`src/rtl/rpsc_lamp_annunciator_if.sv`:
```
// Lamp annunciator bus: latched fault flags, operator controls and panel drive.
// The master side is card 8 plus the operator panel; the slave side is the annunciator.
interface rpsc_lamp_annunciator_if #(
    parameter int unsigned N_CH = 7
);
    localparam int unsigned IDX_W = (N_CH > 1) ? $clog2(N_CH) : 1;

    logic [N_CH-1:0]  i_fault;
    logic             i_ack;
    logic             i_lamptest;
    logic [N_CH-1:0]  o_lamp;
    logic             o_horn;
    logic             o_first_valid;
    logic [IDX_W-1:0] o_first_idx;
    logic             o_any_fault;

    modport master (
        output i_fault, i_ack, i_lamptest,
        input  o_lamp, o_horn, o_first_valid, o_first_idx, o_any_fault
    );

    modport slave (
        input  i_fault, i_ack, i_lamptest,
        output o_lamp, o_horn, o_first_valid, o_first_idx, o_any_fault
    );
endinterface

```
`src/rtl/rpsc_lamp_annunciator.sv`:
```
// Front-panel lamp/horn annunciator for the RPSC card-8 fault flags.
// Captures the first-out fault, blinks its lamp until acknowledged, and supports a
// stretched lamp test. All outputs are registered from the next-state values.
module rpsc_lamp_annunciator #(
    parameter int unsigned N_CH         = 7,
    parameter int unsigned BLINK_HALF   = 25_000_000,
    parameter int unsigned LAMPTEST_MIN = 50_000_000
) (
    input logic                    clk,
    input logic                    reset,
    rpsc_lamp_annunciator_if.slave bus
);
    localparam int unsigned IDX_W = (N_CH > 1) ? $clog2(N_CH) : 1;
    localparam int unsigned CNT_W = $clog2(BLINK_HALF);
    localparam int unsigned STR_W = $clog2(LAMPTEST_MIN + 1);

    typedef enum logic [1:0] {StNormal, StAlarm, StAcked} state_e;

    state_e           state_q, state_d;
    logic [N_CH-1:0]  fault_q;
    logic [N_CH-1:0]  new_fault;
    logic             any_new;
    logic [IDX_W-1:0] new_idx;
    logic [IDX_W-1:0] idx_q, idx_d;
    logic [CNT_W-1:0] blink_cnt_q;
    logic             blink_wrap;
    logic             blink_phase_q, blink_phase_d;
    logic [STR_W-1:0] stretch_q;
    logic             test_on;
    logic [N_CH-1:0]  lamp_d;

    assign new_fault     = bus.i_fault & ~fault_q;
    assign any_new       = |new_fault;
    assign blink_wrap    = (blink_cnt_q == CNT_W'(BLINK_HALF - 1));
    assign blink_phase_d = blink_wrap ? ~blink_phase_q : blink_phase_q;
    assign test_on       = bus.i_lamptest || (stretch_q != '0);

    // Lowest-numbered newly risen channel wins the first-out slot.
    always_comb begin
        new_idx = '0;
        for (int k = N_CH - 1; k >= 0; k--) begin
            if (new_fault[k]) new_idx = IDX_W'(k);
        end
    end

    // Next state of the alarm FSM; a new edge always beats an acknowledge.
    always_comb begin
        state_d = state_q;
        idx_d   = idx_q;
        unique case (state_q)
            StNormal: begin
                if (any_new) begin
                    state_d = StAlarm;
                    idx_d   = new_idx;
                end
            end
            StAlarm: begin
                if (!any_new && bus.i_ack) begin
                    if (bus.i_fault == '0) begin
                        state_d = StNormal;
                        idx_d   = '0;
                    end else begin
                        state_d = StAcked;
                    end
                end
            end
            StAcked: begin
                if (any_new) begin
                    state_d = StAlarm;
                end else if (bus.i_fault == '0) begin
                    state_d = StNormal;
                    idx_d   = '0;
                end
            end
            default: begin
                state_d = StNormal;
                idx_d   = '0;
            end
        endcase
    end

    // Lamp pattern: faults steady, first-out blinks while alarming, lamp test forces all on.
    always_comb begin
        lamp_d = bus.i_fault;
        if (state_d == StAlarm) lamp_d[idx_d] = blink_phase_d;
        if (test_on) lamp_d = '1;
    end

    // Edge-detect history, free-running blink timebase and lamp test stretch.
    always_ff @(posedge clk) begin
        if (reset) begin
            fault_q       <= '0;
            blink_cnt_q   <= '0;
            blink_phase_q <= 1'b1;
            stretch_q     <= '0;
        end else begin
            fault_q       <= bus.i_fault;
            blink_cnt_q   <= blink_wrap ? '0 : blink_cnt_q + 1'b1;
            blink_phase_q <= blink_phase_d;
            if (bus.i_lamptest) begin
                stretch_q <= STR_W'(LAMPTEST_MIN);
            end else if (stretch_q != '0) begin
                stretch_q <= stretch_q - 1'b1;
            end
        end
    end

    // FSM state, first-out index and all registered panel outputs.
    always_ff @(posedge clk) begin
        if (reset) begin
            state_q           <= StNormal;
            idx_q             <= '0;
            bus.o_lamp        <= '0;
            bus.o_horn        <= 1'b0;
            bus.o_first_valid <= 1'b0;
            bus.o_first_idx   <= '0;
            bus.o_any_fault   <= 1'b0;
        end else begin
            state_q           <= state_d;
            idx_q             <= idx_d;
            bus.o_lamp        <= lamp_d;
            bus.o_horn        <= (state_d == StAlarm);
            bus.o_first_valid <= (state_d != StNormal);
            bus.o_first_idx   <= idx_d;
            bus.o_any_fault   <= |bus.i_fault;
        end
    end
endmodule
```
`src/flat_wrapper.sv`:
```
// flat-port wrapper written by rule: the top's interface ports become plain ports
module rpsc_lamp_annunciator_flat 
#(
    parameter int unsigned N_CH         = 7,
    parameter int unsigned BLINK_HALF   = 25_000_000,
    parameter int unsigned LAMPTEST_MIN = 50_000_000
)
  (clk, reset, bus_i_fault, bus_i_ack, bus_i_lamptest, bus_o_lamp, bus_o_horn, bus_o_first_valid, bus_o_first_idx, bus_o_any_fault);
  rpsc_lamp_annunciator_if #(.N_CH(N_CH)) bus_i ();
  input logic clk;
  input logic reset;
  input wire logic [$bits(bus_i.i_fault)-1:0] bus_i_fault;
  input wire logic [$bits(bus_i.i_ack)-1:0] bus_i_ack;
  input wire logic [$bits(bus_i.i_lamptest)-1:0] bus_i_lamptest;
  output wire logic [$bits(bus_i.o_lamp)-1:0] bus_o_lamp;
  output wire logic [$bits(bus_i.o_horn)-1:0] bus_o_horn;
  output wire logic [$bits(bus_i.o_first_valid)-1:0] bus_o_first_valid;
  output wire logic [$bits(bus_i.o_first_idx)-1:0] bus_o_first_idx;
  output wire logic [$bits(bus_i.o_any_fault)-1:0] bus_o_any_fault;
  assign bus_i.i_fault = bus_i_fault;
  assign bus_i.i_ack = bus_i_ack;
  assign bus_i.i_lamptest = bus_i_lamptest;
  assign bus_o_lamp = bus_i.o_lamp;
  assign bus_o_horn = bus_i.o_horn;
  assign bus_o_first_valid = bus_i.o_first_valid;
  assign bus_o_first_idx = bus_i.o_first_idx;
  assign bus_o_any_fault = bus_i.o_any_fault;
  rpsc_lamp_annunciator #(.N_CH(N_CH), .BLINK_HALF(BLINK_HALF), .LAMPTEST_MIN(LAMPTEST_MIN)) u_core (.clk(clk), .reset(reset), .bus(bus_i));
endmodule
```
`config.mk`:
```
export PLATFORM = asap7
export DESIGN_NAME = rpsc_lamp_annunciator_flat
export DESIGN_NICKNAME = d
export VERILOG_FILES = /design/src/rtl/rpsc_lamp_annunciator_if.sv /design/src/rtl/rpsc_lamp_annunciator.sv /design/src/flat_wrapper.sv
export SDC_FILE = /design/constraint.sdc
export NUM_CORES = 1
export LEC_CHECK = 0
export CAP_MARGIN = 10
export CORE_ASPECT_RATIO = 2
export CORE_MARGIN = 1
export CORE_UTILIZATION = 40
export CORNER = TC
export CTS_BUF_LIST = BUFx16f_ASAP7_75t_R
export DETAILED_ROUTE_END_ITERATION = 16
export DONT_BUFFER_PORTS = 1
export SLEW_MARGIN = 10
export SYNTH_ARGS = -nofsm -noshare
export SYNTH_HDL_FRONTEND = slang
export SYNTH_SLANG_ARGS = --single-unit
```
`constraint.sdc`:
```
# times in ps, capacitances in fF
create_clock -name clk -period 470 [get_ports clk]
set_input_delay 94 -clock clk [delete_from_list [all_inputs] [get_ports clk]]
set_output_delay 94 -clock clk [all_outputs]
set_load 10 [all_outputs]
```
`asap7_excerpts/config.mk`:
```
# Some lines of asap7/config.mk
# The design's config.mk overrides what is set with ?=.
export DONT_USE_CELLS          = *x1p*_ASAP7* *xp*_ASAP7*
export DONT_USE_CELLS          += SDF* ICG*
export MIN_ROUTING_LAYER       ?= M2
export MIN_CLK_ROUTING_LAYER   ?= M4
export MAX_ROUTING_LAYER       ?= M7
```
`asap7_excerpts/tech.lef`:
```
# Some lines of asap7/lef/asap7_tech_1x_201209.lef
LAYER M1
  TYPE ROUTING ;
  DIRECTION VERTICAL ;
  PITCH 0.036 ;
  WIDTH 0.018 ;
END M1
LAYER M2
  TYPE ROUTING ;
  DIRECTION HORIZONTAL ;
  WIDTH 0.018 ;
  PITCH 0.045 0.036 ;
END M2
LAYER M3
  TYPE ROUTING ;
  DIRECTION VERTICAL ;
  PITCH 0.036 ;
  WIDTH 0.018 ;
END M3
LAYER M4
  TYPE ROUTING ;
  DIRECTION HORIZONTAL ;
  PITCH 0.048 ;
  WIDTH 0.024 ;
END M4
LAYER M5
  TYPE ROUTING ;
  DIRECTION VERTICAL ;
  PITCH 0.048 ;
  WIDTH 0.024 ;
END M5
LAYER M6
  TYPE ROUTING ;
  DIRECTION HORIZONTAL ;
  PITCH 0.064 ;
  WIDTH 0.032 ;
END M6
LAYER M7
  TYPE ROUTING ;
  DIRECTION VERTICAL ;
  PITCH 0.064 ;
  WIDTH 0.032 ;
  TYPE ROUTING ;
  DIRECTION VERTICAL ;
END M7
# Some lines of asap7/lef/asap7sc7p5t_28_R_1x_220121a.lef
SITE asap7sc7p5t
  CLASS CORE ;
  SIZE 0.054 BY 0.270 ;
END asap7sc7p5t
```
`asap7_excerpts/setRC.tcl`:
```
# Some lines of asap7/setRC.tcl
# kohm/um and fF/um, for estimates until the routed wires are extracted.
set_layer_rc -layer M2 -resistance 4.62311E-02 -capacitance 1.84542E-01
set_layer_rc -layer M3 -resistance 3.63251E-02 -capacitance 1.53955E-01
set_layer_rc -layer M4 -resistance 2.03083E-02 -capacitance 1.89434E-01
set_layer_rc -layer M5 -resistance 1.93005E-02 -capacitance 1.71593E-01
set_layer_rc -layer M6 -resistance 1.18619E-02 -capacitance 1.76146E-01
set_layer_rc -layer M7 -resistance 1.25311E-02 -capacitance 1.47030E-01
set_wire_rc -signal -resistance 3.23151E-02 -capacitance 1.73323E-01
set_wire_rc -clock -resistance 5.13971E-02 -capacitance 1.44549E-01
```
`asap7_excerpts/cells.lib`:
```
/* Parts of the Liberty data used for synthesis and timing (excerpt, values as in the source). It
   holds, for a selection of cell families, the type with the most total area after synthesis (run
   1). Some cells of the worst setup path after synthesis (run 1) are included. Some of that path's
   arcs have their delay table, with only the index points near the path's slews and loads. Where
   several tables fit an arc's edges, the slowest sets its delay; tables that set no delay on this
   path are left out. All files have the units and conditions of the first. Other cells, attributes
   and tables are omitted. */
/* asap7/lib/NLDM/asap7sc7p5t_SEQ_RVT_TT_nldm_220123.lib */
library (asap7sc7p5t_SEQ_RVT_TT_nldm_220123) {
  delay_model : table_lookup;
  capacitive_load_unit (1,ff);
  leakage_power_unit : "1pW";
  time_unit : "1ps";
  voltage_unit : "1V";
  nom_temperature : 25;
  nom_voltage : 0.7;
  operating_conditions (PVT_0P7V_25C) {
    process : 1;
    temperature : 25;
    voltage : 0.7;
  }
  lu_table_template (delay_template_7x7) {
    variable_1 : input_net_transition;
    variable_2 : total_output_net_capacitance;
  }
  cell (DFFHQNx1_ASAP7_75t_R) {
    area : 0.2916;
    leakage_power () {
      value : 229.737;
    }
    pin (QN) {
      direction : output;
      function : "IQN";
      timing () {
        related_pin : "CLK";
        timing_sense : non_unate;
        timing_type : rising_edge;
        cell_fall (delay_template_7x7) {
          index_1 ("5, 10");
          index_2 ("2.88, 5.76");
          values ( \
            "58.9449, 71.3712", \
            "60.6831, 73.1098" \
          );
        }
      }
    }
    pin (CLK) {
      direction : input;
      capacitance : 0.474736;
    }
    pin (D) {
      direction : input;
      capacitance : 0.558822;
    }
    ff (IQN,IQNN) {
      clocked_on : "CLK";
      next_state : "!D";
    }
  }
}
/* asap7/lib/NLDM/asap7sc7p5t_SIMPLE_RVT_TT_nldm_211120.lib.gz */
library (asap7sc7p5t_SIMPLE_RVT_TT_nldm_211120) {
  lu_table_template (delay_template_7x7_x1) {
    variable_1 : input_net_transition;
    variable_2 : total_output_net_capacitance;
  }
  cell (AND2x4_ASAP7_75t_R) {
    area : 0.1458;
    pin (Y) {
      direction : output;
      function : "(A * B)";
      timing () {
        related_pin : "B";
        timing_sense : positive_unate;
        timing_type : combinational;
        cell_rise (delay_template_7x7_x1) {
          index_1 ("5, 10, 20");
          index_2 ("2.88, 5.76, 11.52");
          values ( \
            "18.6756, 22.2682, 28.5449", \
            "20.1789, 23.7591, 30.0405", \
            "23.3771, 26.9482, 33.2286" \
          );
        }
      }
    }
    pin (A) {
      direction : input;
      capacitance : 1.02282;
    }
    pin (B) {
      direction : input;
      capacitance : 0.986417;
    }
  }
  cell (AND3x1_ASAP7_75t_R) {
    area : 0.08748;
    leakage_power () {
      value : 100.76;
    }
    pin (Y) {
      direction : output;
      function : "(A * B * C)";
    }
    pin (A) {
      direction : input;
      capacitance : 0.589755;
    }
    pin (B) {
      direction : input;
      capacitance : 0.553015;
    }
    pin (C) {
      direction : input;
      capacitance : 0.55229;
    }
  }
  cell (NAND2x1_ASAP7_75t_R) {
    area : 0.08748;
    leakage_power () {
      value : 91.2355;
    }
    pin (Y) {
      direction : output;
      function : "(!A) + (!B)";
    }
    pin (A) {
      direction : input;
      capacitance : 0.990183;
    }
    pin (B) {
      direction : input;
      capacitance : 0.990331;
    }
  }
  cell (OR4x1_ASAP7_75t_R) {
    area : 0.10206;
    pin (Y) {
      direction : output;
      function : "(A) + (B) + (C) + (D)";
      timing () {
        related_pin : "C";
        timing_sense : positive_unate;
        timing_type : combinational;
        cell_fall (delay_template_7x7_x1) {
          index_1 ("40, 80");
          index_2 ("2.88, 5.76");
          values ( \
            "53.553, 64.5761", \
            "59.9944, 71.2785" \
          );
        }
      }
    }
    pin (A) {
      direction : input;
      capacitance : 0.596175;
    }
    pin (B) {
      direction : input;
      capacitance : 0.551855;
    }
    pin (C) {
      direction : input;
      capacitance : 0.547777;
    }
    pin (D) {
      direction : input;
      capacitance : 0.567232;
    }
  }
  cell (OR5x1_ASAP7_75t_R) {
    area : 0.11664;
    pin (Y) {
      direction : output;
      function : "(A) + (B) + (C) + (D) + (E)";
      timing () {
        related_pin : "D";
        timing_sense : positive_unate;
        timing_type : combinational;
        cell_fall (delay_template_7x7_x1) {
          index_1 ("20, 40");
          index_2 ("2.88, 5.76");
          values ( \
            "59.6515, 71.5095", \
            "63.1926, 75.0521" \
          );
        }
      }
    }
    pin (A) {
      direction : input;
      capacitance : 0.516661;
    }
    pin (B) {
      direction : input;
      capacitance : 0.469667;
    }
    pin (C) {
      direction : input;
      capacitance : 0.468006;
    }
    pin (D) {
      direction : input;
      capacitance : 0.468636;
    }
    pin (E) {
      direction : input;
      capacitance : 0.505944;
    }
  }
  cell (XOR2x2_ASAP7_75t_R) {
    area : 0.16038;
    pin (Y) {
      direction : output;
      function : "(A * !B) + (!A * B)";
      timing () {
        related_pin : "B";
        timing_sense : negative_unate;
        timing_type : combinational;
        when : "A";
        cell_rise (delay_template_7x7_x1) {
          index_1 ("20, 40");
          index_2 ("1.44, 2.88");
          values ( \
            "37.7394, 41.5295", \
            "43.6157, 47.4716" \
          );
        }
      }
    }
    pin (A) {
      direction : input;
      capacitance : 0.920837;
    }
    pin (B) {
      direction : input;
      capacitance : 0.972031;
    }
  }
}
```
# ---- Use of the excerpt's cells after synthesis (run 1)
# cell_type n total_area_um2
set synth_cells_by_type {}
lappend synth_cells_by_type {DFFHQNx1 73 21.287}
lappend synth_cells_by_type {AND3x1 42 3.674}
lappend synth_cells_by_type {NAND2x1 30 2.624}
lappend synth_cells_by_type {OR4x1 7 0.714}
lappend synth_cells_by_type {XOR2x2 4 0.642}
lappend synth_cells_by_type {OR5x1 2 0.233}
lappend synth_cells_by_type {AND2x4 1 0.146}
lappend synth_cells_by_type {{other types (26)} 228 24.217}
lappend synth_cells_by_type {total 387 53.538}

# ---- Worst setup path after synthesis (run 1), arc by arc
# No wires, ideal clock.
dict set report synth_path_start {
  kind {flip-flop to flip-flop}
  launch_clk_at_ps 0.0
}
# cell_type pins edges in_slew_ps fanout output_load_fF cell_delay_ps
set synth_arcs {}
lappend synth_arcs {DFFHQNx1 {CLK -> QN} {rise -> fall} 0.0 5 3.71 60.8}
lappend synth_arcs {OR5x1 {A -> Y} {fall -> fall} 40.2 5 3.53 59.5}
lappend synth_arcs {OR5x1 {D -> Y} {fall -> fall} 35.8 7 4.25 68.1}
lappend synth_arcs {OR4x1 {C -> Y} {fall -> fall} 40.5 4 3.01 54.1}
lappend synth_arcs {OR3x1 {C -> Y} {fall -> fall} 29.9 3 2.46 40.8}
lappend synth_arcs {XOR2x2 {B -> Y} {fall -> rise} 23.8 1 0.99 37.7}
lappend synth_arcs {AND2x4 {B -> Y} {rise -> rise} 11.1 1 0.56 17.6}
dict set report synth_path_end {
  arrival_ps 338.6
  t_required_ps 455.0
  slack_ps 116.4
}

==> flow_summary.toml, run 1 <==
[hold_path]
min_path_type = "primary input to register"

[logic_synthesis]
synthCells = 387
yosysWarnings = 1
synth_top_area_cell = "DFFHQNx1"
syn_nets = 398
syn_area_per_cell_um2 = 0.138
syn_area_um2 = 53.5
yosysSeqAreaShare_pct = 39.8
synth_top_area_share_pct = 39.8
ys_top_cells_by_area = "DFFHQNx1, AND3x1, NAND2x1, AND2x2, XNOR2x2"
synth_cell_type_count = 33
ys_seq_elements = 73

[layout]
nets = 398
mostFrequentLayoutCells = "DFFHQNx1, AND3x1, NAND2x1, AND2x2, INVx1"
layout_commonest_cell = "DFFHQNx1"
drive_above_1_share_pct = 28.9
final_core_util_pct = 45.0
final_cells = 511
diodes = 0
area_growth_syn_to_layout_pct = 11.1

[timing]
skew_ps = 3.64
period_minus_slack_ps = 374
timing.final.crit_share_pct = 79.6
finalSetupTns_ps = 0
setup_violations = 0
finalHoldViolCount = 0
drv_slew = 0
worst_pin_slew_ps = 144
rsz0062_at_grt = "false"
relSlewSlack_pct = 54.9
fmax_ghz = 2.67

[die]
die_area_um2 = 187
start_util_pct = 40.5
die_x_um = 10.2
core.rowCount = 60
core_area_um2 = 132
io_pins = 24
die_height_um = 18.4

[setup_path]
crit_fanout = 7
path_common_cell = "OR5x1"
cp-start-kind = "register"
path_class = "register to register"
crit_arrival_ps = 408
endpoint_kind = "register"
crit_slowest_cell = "OR5x1"
crit_required_ps = 504
max_stage_delay_ps = 72
crit_chain = "OR5x1 > OR5x1 > OR4x1 > OR3x1 > XOR2x2 > AND2x4"

[clock_network]
cts_root_buffer = "BUFx16f"
cts_tree = "done"
cts.path.max_buffers = 2
cts_setup_buffers = 0
cts_made_buffers = 9
htreeDepth = 3
cts.clk_slew.worst_paths_ps = 11
ctsHoldBuffers = 0
cts.sinks = 73
cts_resized = 0
clock_latency_ps = 47

[placement]
port_buffers = 0
place_congestion = 0.512
dpl.hpwl_um = 728
dp.cells = 496

[power_and_ir_drop]
vdd_drop_max_v = 0.00270
leakage_nw = 48.3
p_per_area_mw_per_mm2 = 8070

[grt]
grt_max_degree = 20
grt_overflow = 0
grt_usage_pct = 6.49
grt_pass1_wl_um = 1520
grt_pass1_vias = 3222

[drt]
drt_iter0_drc = 70
viasPerCell = 6.57
detail-route-antenna-nets = 0
wirelength_um = 960
first_pass_iters = 3
post-route-drc-count = 0
post_drt_wl_per_cell_um = 1.88
vias = 3357

[status]
status = "complete, no violations"

[flow_run]
cap_viol_max_count = 0
routing by layer:
metal / GRT usage (%) / vias to the layer above / wire (um)
M5: 2.50 / 0 / 35
M1: - / 1387 / -
M6: 0 / 0 / 0
M7: 0 / - / 0
M2: 11.3 / 1830 / 320
M3: 15.2 / 113 / 552
M4: 2.10 / 27 / 51
synth_stat cells:
| master | number |
|---|---|
| XOR2x2 | 4 |
| AOI22x1 | 3 |
| AOI21x1 | 9 |
| OR2x2 | 12 |
| OAI22x1 | 1 |
| INVx1 | 24 |
| NOR2x1 | 12 |
| AND5x1 | 9 |
| BUFx2 | 12 |
| AO22x1 | 2 |
| AND2x2 | 27 |
| NAND3x1 | 3 |
| OR3x1 | 17 |
| OA21x2 | 17 |
| OA211x2 | 10 |
| AO31x2 | 1 |
| OR5x1 | 2 |
| AND3x2 | 1 |
| DFFHQNx1 | 73 |
| AND3x1 | 42 |
| AOI211x1 | 4 |
| AO211x2 | 7 |
| AND4x1 | 12 |
| XNOR2x2 | 12 |
| AO21x1 | 14 |
| NOR3x1 | 2 |
| AO32x1 | 1 |
| OR4x1 | 7 |
| OA31x2 | 6 |
| AO222x2 | 1 |
| OAI21x1 | 9 |
| AND2x4 | 1 |
| NAND2x1 | 30 |
path summary, 6_finish.rpt:
kind	cells after the start	start	slack (ps)	to
max reg2reg	6	u_core.blink_cnt_q[0]	96	u_core.blink_cnt_q[22]
max	6	u_core.blink_cnt_q[0]	96	u_core.blink_cnt_q[22]
min	1	reset	43	u_core.stretch_q[19]
min reg2reg	1	u_core.stretch_q[0]	66	u_core.stretch_q[0]
registers in the layout, indices dropped and copies added, names as in the netlist:
name	count
u_core.bus.o_first_idx	3
u_core.bus.o_first_valid	1
u_core.state_q	1
u_core.blink_phase_q	1
u_core.fault_q	7
u_core.bus.o_horn	1
u_core.blink_cnt_q	25
u_core.bus.o_any_fault	1
u_core.stretch_q	26
u_core.bus.o_lamp	7
worst max-delay path, delay by kind of cell (launching register included):
kind | cells | cell delay [ps]
simple gates | 5 | 253
flops | 1 | 67
xor+xnor | 1 | 39
area by class of cell:
type                            count  area [um^2]
Tap cell                          120         3.50
Clock buffer                        9         2.89
Sequential cell                    73         21.3
Fill cell                         664         72.6
Multi-Input combinational cell    278         30.3
Timing Repair Buffer                1       0.0875
Inverter                           24         1.05
Clock inverter                      6        0.350
where the power goes:
group          internal, mW  switching, mW
clock network         0.134         0.0773
logic                0.0315         0.0339
registers             0.195        0.00823
total                 0.361          0.119
cell families (layout without fill, tap and decap cells):
family / Yosys count / count (layout) / share of synthesized area [%]
buffers and inverters: 36 / 40 / 3.59
AND/OR/NAND/NOR: 177 / 177 / 30.9
flip-flops: 73 / 73 / 39.8
XOR/XNOR: 16 / 16 / 4.79
AO/OA/AOI/OAI: 85 / 85 / 21.0
metrics by stage:
| stage | cell area (um^2) | worst slack [ps] | hold WS (ps) | power, mW |
|---|---|---|---|---|
| floorplan | 53.5 | 116 | 62.5 | 0.269 |
| global placement | 56.2 | 104 | 64.2 | 0.272 |
| detailed placement | 56.2 | 97.0 | 65.8 | 0.273 |
| CTS | 59.5 | 98.2 | 42.3 | 0.483 |
| global route | 59.5 | 87.7 | 41.7 | 0.491 |
| finish | 59.5 | 95.8 | 42.6 | 0.480 |
Note: power is estimated with default switching activity, not from simulation.
==> inputs of run 2 (changes only) <==
- clock period: 470 -> 370 ps (I/O delays scaled with it)
==> flow_summary.toml, run 2 (synthesized netlist as in run 1, its figures left out) <==
[status]
status = "complete, no violations"

[timing]
setup_violations = 0
skew_ps = 5.14
period_minus_slack_ps = 339
relSlewSlack_pct = 58.4
rsz0062_at_grt = "false"
timing.final.crit_share_pct = 91.7
drv_slew = 0
worst_pin_slew_ps = 133
fmax_ghz = 2.95
finalSetupTns_ps = 0
finalHoldViolCount = 0

[die]
die_height_um = 18.4
die_area_um2 = 187
core_area_um2 = 132
io_pins = 24
core.rowCount = 60
start_util_pct = 40.5
die_x_um = 10.2

[layout]
drive_above_1_share_pct = 31.9
largest_reg_flops = 26
layout_commonest_cell = "DFFHQNx1"
mostFrequentLayoutCells = "DFFHQNx1, AND3x1, NAND2x1, AND2x2, INVx1"
nets = 410
diodes = 0
final_cells = 524
area_growth_syn_to_layout_pct = 14.2
regMostFlops = "u_core.stretch_q"
top_regs = "u_core.stretch_q: 26 flops, u_core.blink_cnt_q: 25 flops"
n_fill_cell = 667

[clock_network]
cts.path.max_buffers = 2
htreeDepth = 3
cts.sinks = 73
cts_made_buffers = 9
cts_tree = "done"
cts.clk_slew.worst_paths_ps = 11
cts_setup_buffers = 0
ctsHoldBuffers = 0
cts_resized = 0
clock_latency_ps = 49
cts_root_buffer = "BUFx16f"

[grt]
use_m4_pct = 2.03
grt_use_m2_pct = 11.5
grt.busiest_layer = "M3"
use_m3_pct = 16.0
grt_pass1_wl_um = 1570
grt_overflow = 0
grt_max_degree = 20
grt_usage_pct = 6.62
grt_pass1_vias = 3363

[setup_path]
cp-start-kind = "register"
endpoint_kind = "register"
crit_arrival_ps = 373
path_class = "register to register"
crit_required_ps = 404
crit_fanout = 4
rr_worst_depth = 6

[placement]
dpl.hpwl_um = 752
dp.cells = 508
place_congestion = 0.533
port_buffers = 0

[power_and_ir_drop]
vdd_drop_max_v = 0.00348
p_per_area_mw_per_mm2 = 10500
leakage_nw = 51.0

[flow_run]
cap_viol_max_count = 0

[drt]
vias = 3423
viasPerCell = 6.53
wirelength_um = 975
drt_iter0_drc = 88
post_drt_wl_per_cell_um = 1.86
first_pass_iters = 2
post-route-drc-count = 0
detail-route-antenna-nets = 0

[hold_path]
hold_path_depth = 1
min_path_type = "primary input to register"
[run 2: cell count changes in the layout (fill, tap and decap cells not counted), sizes merged]
| cell | before | now |
|---|---|---|
| BUF | 10 | 23 |
[run 2: where the power goes]
part	switching, mW	total (mW)	internal, mW
Sequential	0.00901	0.256	0.247
Clock	0.108	0.300	0.192
Combinational	0.0458	0.0882	0.0424
Total	0.163	0.644	0.481
[run 2: area by class of cell]
class                   count  area (um^2)  share of cell area, %
clock buffers              10         3.21                   5.25
flip-flops and latches     73         21.3                   34.8
well taps                 120         3.50                   5.73
multi-input cells         278         30.5                   49.8
inverters                  24         1.05                   1.72
repair buffers             13         1.14                   1.86
clock inverters             6        0.481                  0.787
[run 2: through the flow]
stage / setup slack [ps] / utilization, % / instance area (um^2) / hold WS (ps) / total power [mW]
2_1_floorplan: 16.4 / - / 53.5 / 62.5 / 0.341
3_3_place_gp: 15.7 / 43.4 / 57.3 / 64.4 / 0.349
3_5_place_dp: 12.8 / 43.4 / 57.3 / 65.3 / 0.349
4_1_cts: 16.4 / 46.2 / 61.0 / 20.9 / 0.647
5_1_grt: 21.4 / 46.3 / 61.1 / 20.9 / 0.660
6_report: 30.7 / 46.3 / 61.1 / 22.6 / 0.644
[run 2: per-layer routing]
layer	vias to the layer above	routed length [um]
M7	-	0
M3	101	578
M4	29	49
M1	1411	-
M2	1882	314
M6	0	0
M5	0	33
[run 2: path summary, 6_finish.rpt]
check                           slack, ps                endpoint                   from
worst max register to register         31  u_core.blink_cnt_q[22]  u_core.blink_cnt_q[1]
worst min register to register         66     u_core.stretch_q[0]    u_core.stretch_q[0]
worst min-delay path                   23    u_core.stretch_q[19]                  reset
worst max-delay path                   31  u_core.blink_cnt_q[22]  u_core.blink_cnt_q[1]
[run 2: worst max-delay path: stages (launching register included)]
cell and delay [ps]:
DFFHQNx1 63, OR5x1 53, OR5x1 57, OR4x1 54
OR3x1 43, XOR2x2 39, AND2x4 18
==> inputs of run 3 (changes only) <==
- CELL_PAD_IN_SITES_DETAIL_PLACEMENT: not set -> 1
- CELL_PAD_IN_SITES_GLOBAL_PLACEMENT: not set -> 1
- PLACE_DENSITY_LB_ADDON: not set -> 0.1
==> flow_summary.toml, run 3 (synthesized netlist as in run 1, its figures left out) <==
[layout]
layout_commonest_cell = "DFFHQNx1"
drive_above_1_share_pct = 31.3
mostFrequentLayoutCells = "DFFHQNx1, AND3x1, NAND2x1, AND2x2, INVx1"
final_core_util_pct = 46.4
seq_area_um2 = 21.3
diodes = 0
area_growth_syn_to_layout_pct = 14.5
top_regs = "u_core.stretch_q: 26 flops, u_core.blink_cnt_q: 25 flops"
multiInputGateArea_um2 = 30.3
n_fill_cell = 807
largest_reg_flops = 26
regMostFlops = "u_core.stretch_q"
nets = 408

[power_and_ir_drop]
vdd_drop_max_v = 0.00339
leakage_nw = 51.5
pwr-share-comb_pct = 12.6
p_sw_mw = 0.165
p_sw_share_pct = 24.2
clkPwrFrac_pct = 49.5
internal-power_mw = 0.514
p_per_area_mw_per_mm2 = 11100
pwr-share-seq_pct = 37.9

[grt]
grt_usage_pct = 7.01
grt_pass1_vias = 3518
grt_pass1_wl_um = 1670
grt_max_degree = 19
grt_overflow = 0

[clock_network]
htreeDepth = 3
cts.path.max_buffers = 2
cts.clk_slew.worst_paths_ps = 11
cts_root_buffer = "BUFx16f"
cts_resized = 0
cts.sinks = 73
ctsHoldBuffers = 0
cts_tree = "done"
cts_setup_buffers = 0
clock_latency_ps = 49
cts_made_buffers = 9

[hold_path]
min_path_type = "primary input to register"

[setup_path]
max_stage_delay_ps = 64
crit_arrival_ps = 373
crit_slowest_cell = "AND4x1"
path_class = "register to register"
endpoint_kind = "register"
crit_required_ps = 410
cp-start-kind = "register"
crit_fanout = 8
path_common_cell = "AND4x1"
crit_chain = "AND4x1 > AND4x1 > NAND3x1 > OR2x2 > AO21x1 > OA211x2"

[die]
core_area_um2 = 132
io_pins = 24
core.rowCount = 60
start_util_pct = 40.5
die_area_um2 = 187
die_x_um = 10.2
die_height_um = 18.4

[timing]
skew_ps = 4.49
finalSetupTns_ps = 0
timing.final.crit_share_pct = 90.0
finalHoldViolCount = 0
relSlewSlack_pct = 57.5
drv_slew = 0
worst_pin_slew_ps = 136
setup_violations = 0
fmax_ghz = 3.00
period_minus_slack_ps = 333
rsz0062_at_grt = "false"
whs_ps = 18.8

[drt]
drt_iter0_drc = 63
detail-route-antenna-nets = 0
wirelength_um = 1010
vias = 3428
first_pass_iters = 3
post_drt_wl_per_cell_um = 1.93
viasPerCell = 6.57
post-route-drc-count = 0

[flow_run]
cap_viol_max_count = 0

[placement]
dpl.hpwl_um = 772
port_buffers = 0
place_congestion = 0.574

[status]
status = "complete, no violations"
==> run 3: cell types whose count changed in the layout (fill, tap and decap cells not counted) <==
cell	change
BUFx16f	+2
NAND3x2	-1
INVx2	-1
BUFx3	-2
INVx6	-1
NAND3x1	+1
==> run 3: worst max-delay path, delay by kind of cell, from the launching register on <==
| kind | cells | cell delay [ps] |
|---|---|---|
| simple gates | 4 | 200 |
| flops | 1 | 63 |
| compound gates | 2 | 58 |
==> run 3: worst paths after layout <==
kind / start / to / slack, ps / cells past startpoint
max reg2reg: u_core.stretch_q[0] / u_core.bus.o_lamp[2] / 37 / 6
min: reset / u_core.stretch_q[19] / 19 / 1
max: u_core.stretch_q[0] / u_core.bus.o_lamp[2] / 37 / 6
min reg2reg: u_core.stretch_q[0] / u_core.stretch_q[0] / 66 / 1
==> run 3: cell type report <==
| cell class | count | share of cell area [%] |
|---|---|---|
| multi-input cells | 278 | 49.5 |
| clock buffers | 12 | 6.28 |
| well taps | 120 | 5.71 |
| clock inverters | 4 | 0.500 |
| repair buffers | 11 | 1.57 |
| inverters | 24 | 1.71 |
| flip-flops and latches | 73 | 34.7 |
==> run 3: power by group through the flow <==
stage	sequential (mW)	combinational [mW]	clock (mW)
4_1_cts	0.257	0.0859	0.340
2_1_floorplan	0.262	0.0796	0
3_5_place_dp	0.263	0.0855	0
5_1_grt	0.258	0.0892	0.347
6_report	0.257	0.0853	0.336
3_3_place_gp	0.263	0.0854	0
==> run 3: through the flow <==
stage	power, mW	instance area, um^2	setup slack, ps	std cells
after global routing	0.694	61.3	23.1	522
final	0.679	61.3	37.1	522
after floorplan	0.341	53.5	16.4	387
after CTS	0.683	61.3	34.6	522
after detailed placement	0.348	57.1	34.2	506
after global placement	0.348	57.1	38.6	506
==> run 3: layer usage <==
| layer | routed length (um) | part of all wire, % | track usage, % | vias to the layer above |
|---|---|---|---|---|
| M5 | 33 | 3.3 | 2.54 | 0 |
| M2 | 354 | 35 | 12.9 | 1905 |
| M1 | - | - | - | 1408 |
| M6 | 0 | 0 | 0 | 0 |
| M4 | 40 | 4.0 | 1.87 | 29 |
| M7 | 0 | 0 | 0 | - |
| M3 | 577 | 57 | 16.3 | 86 |
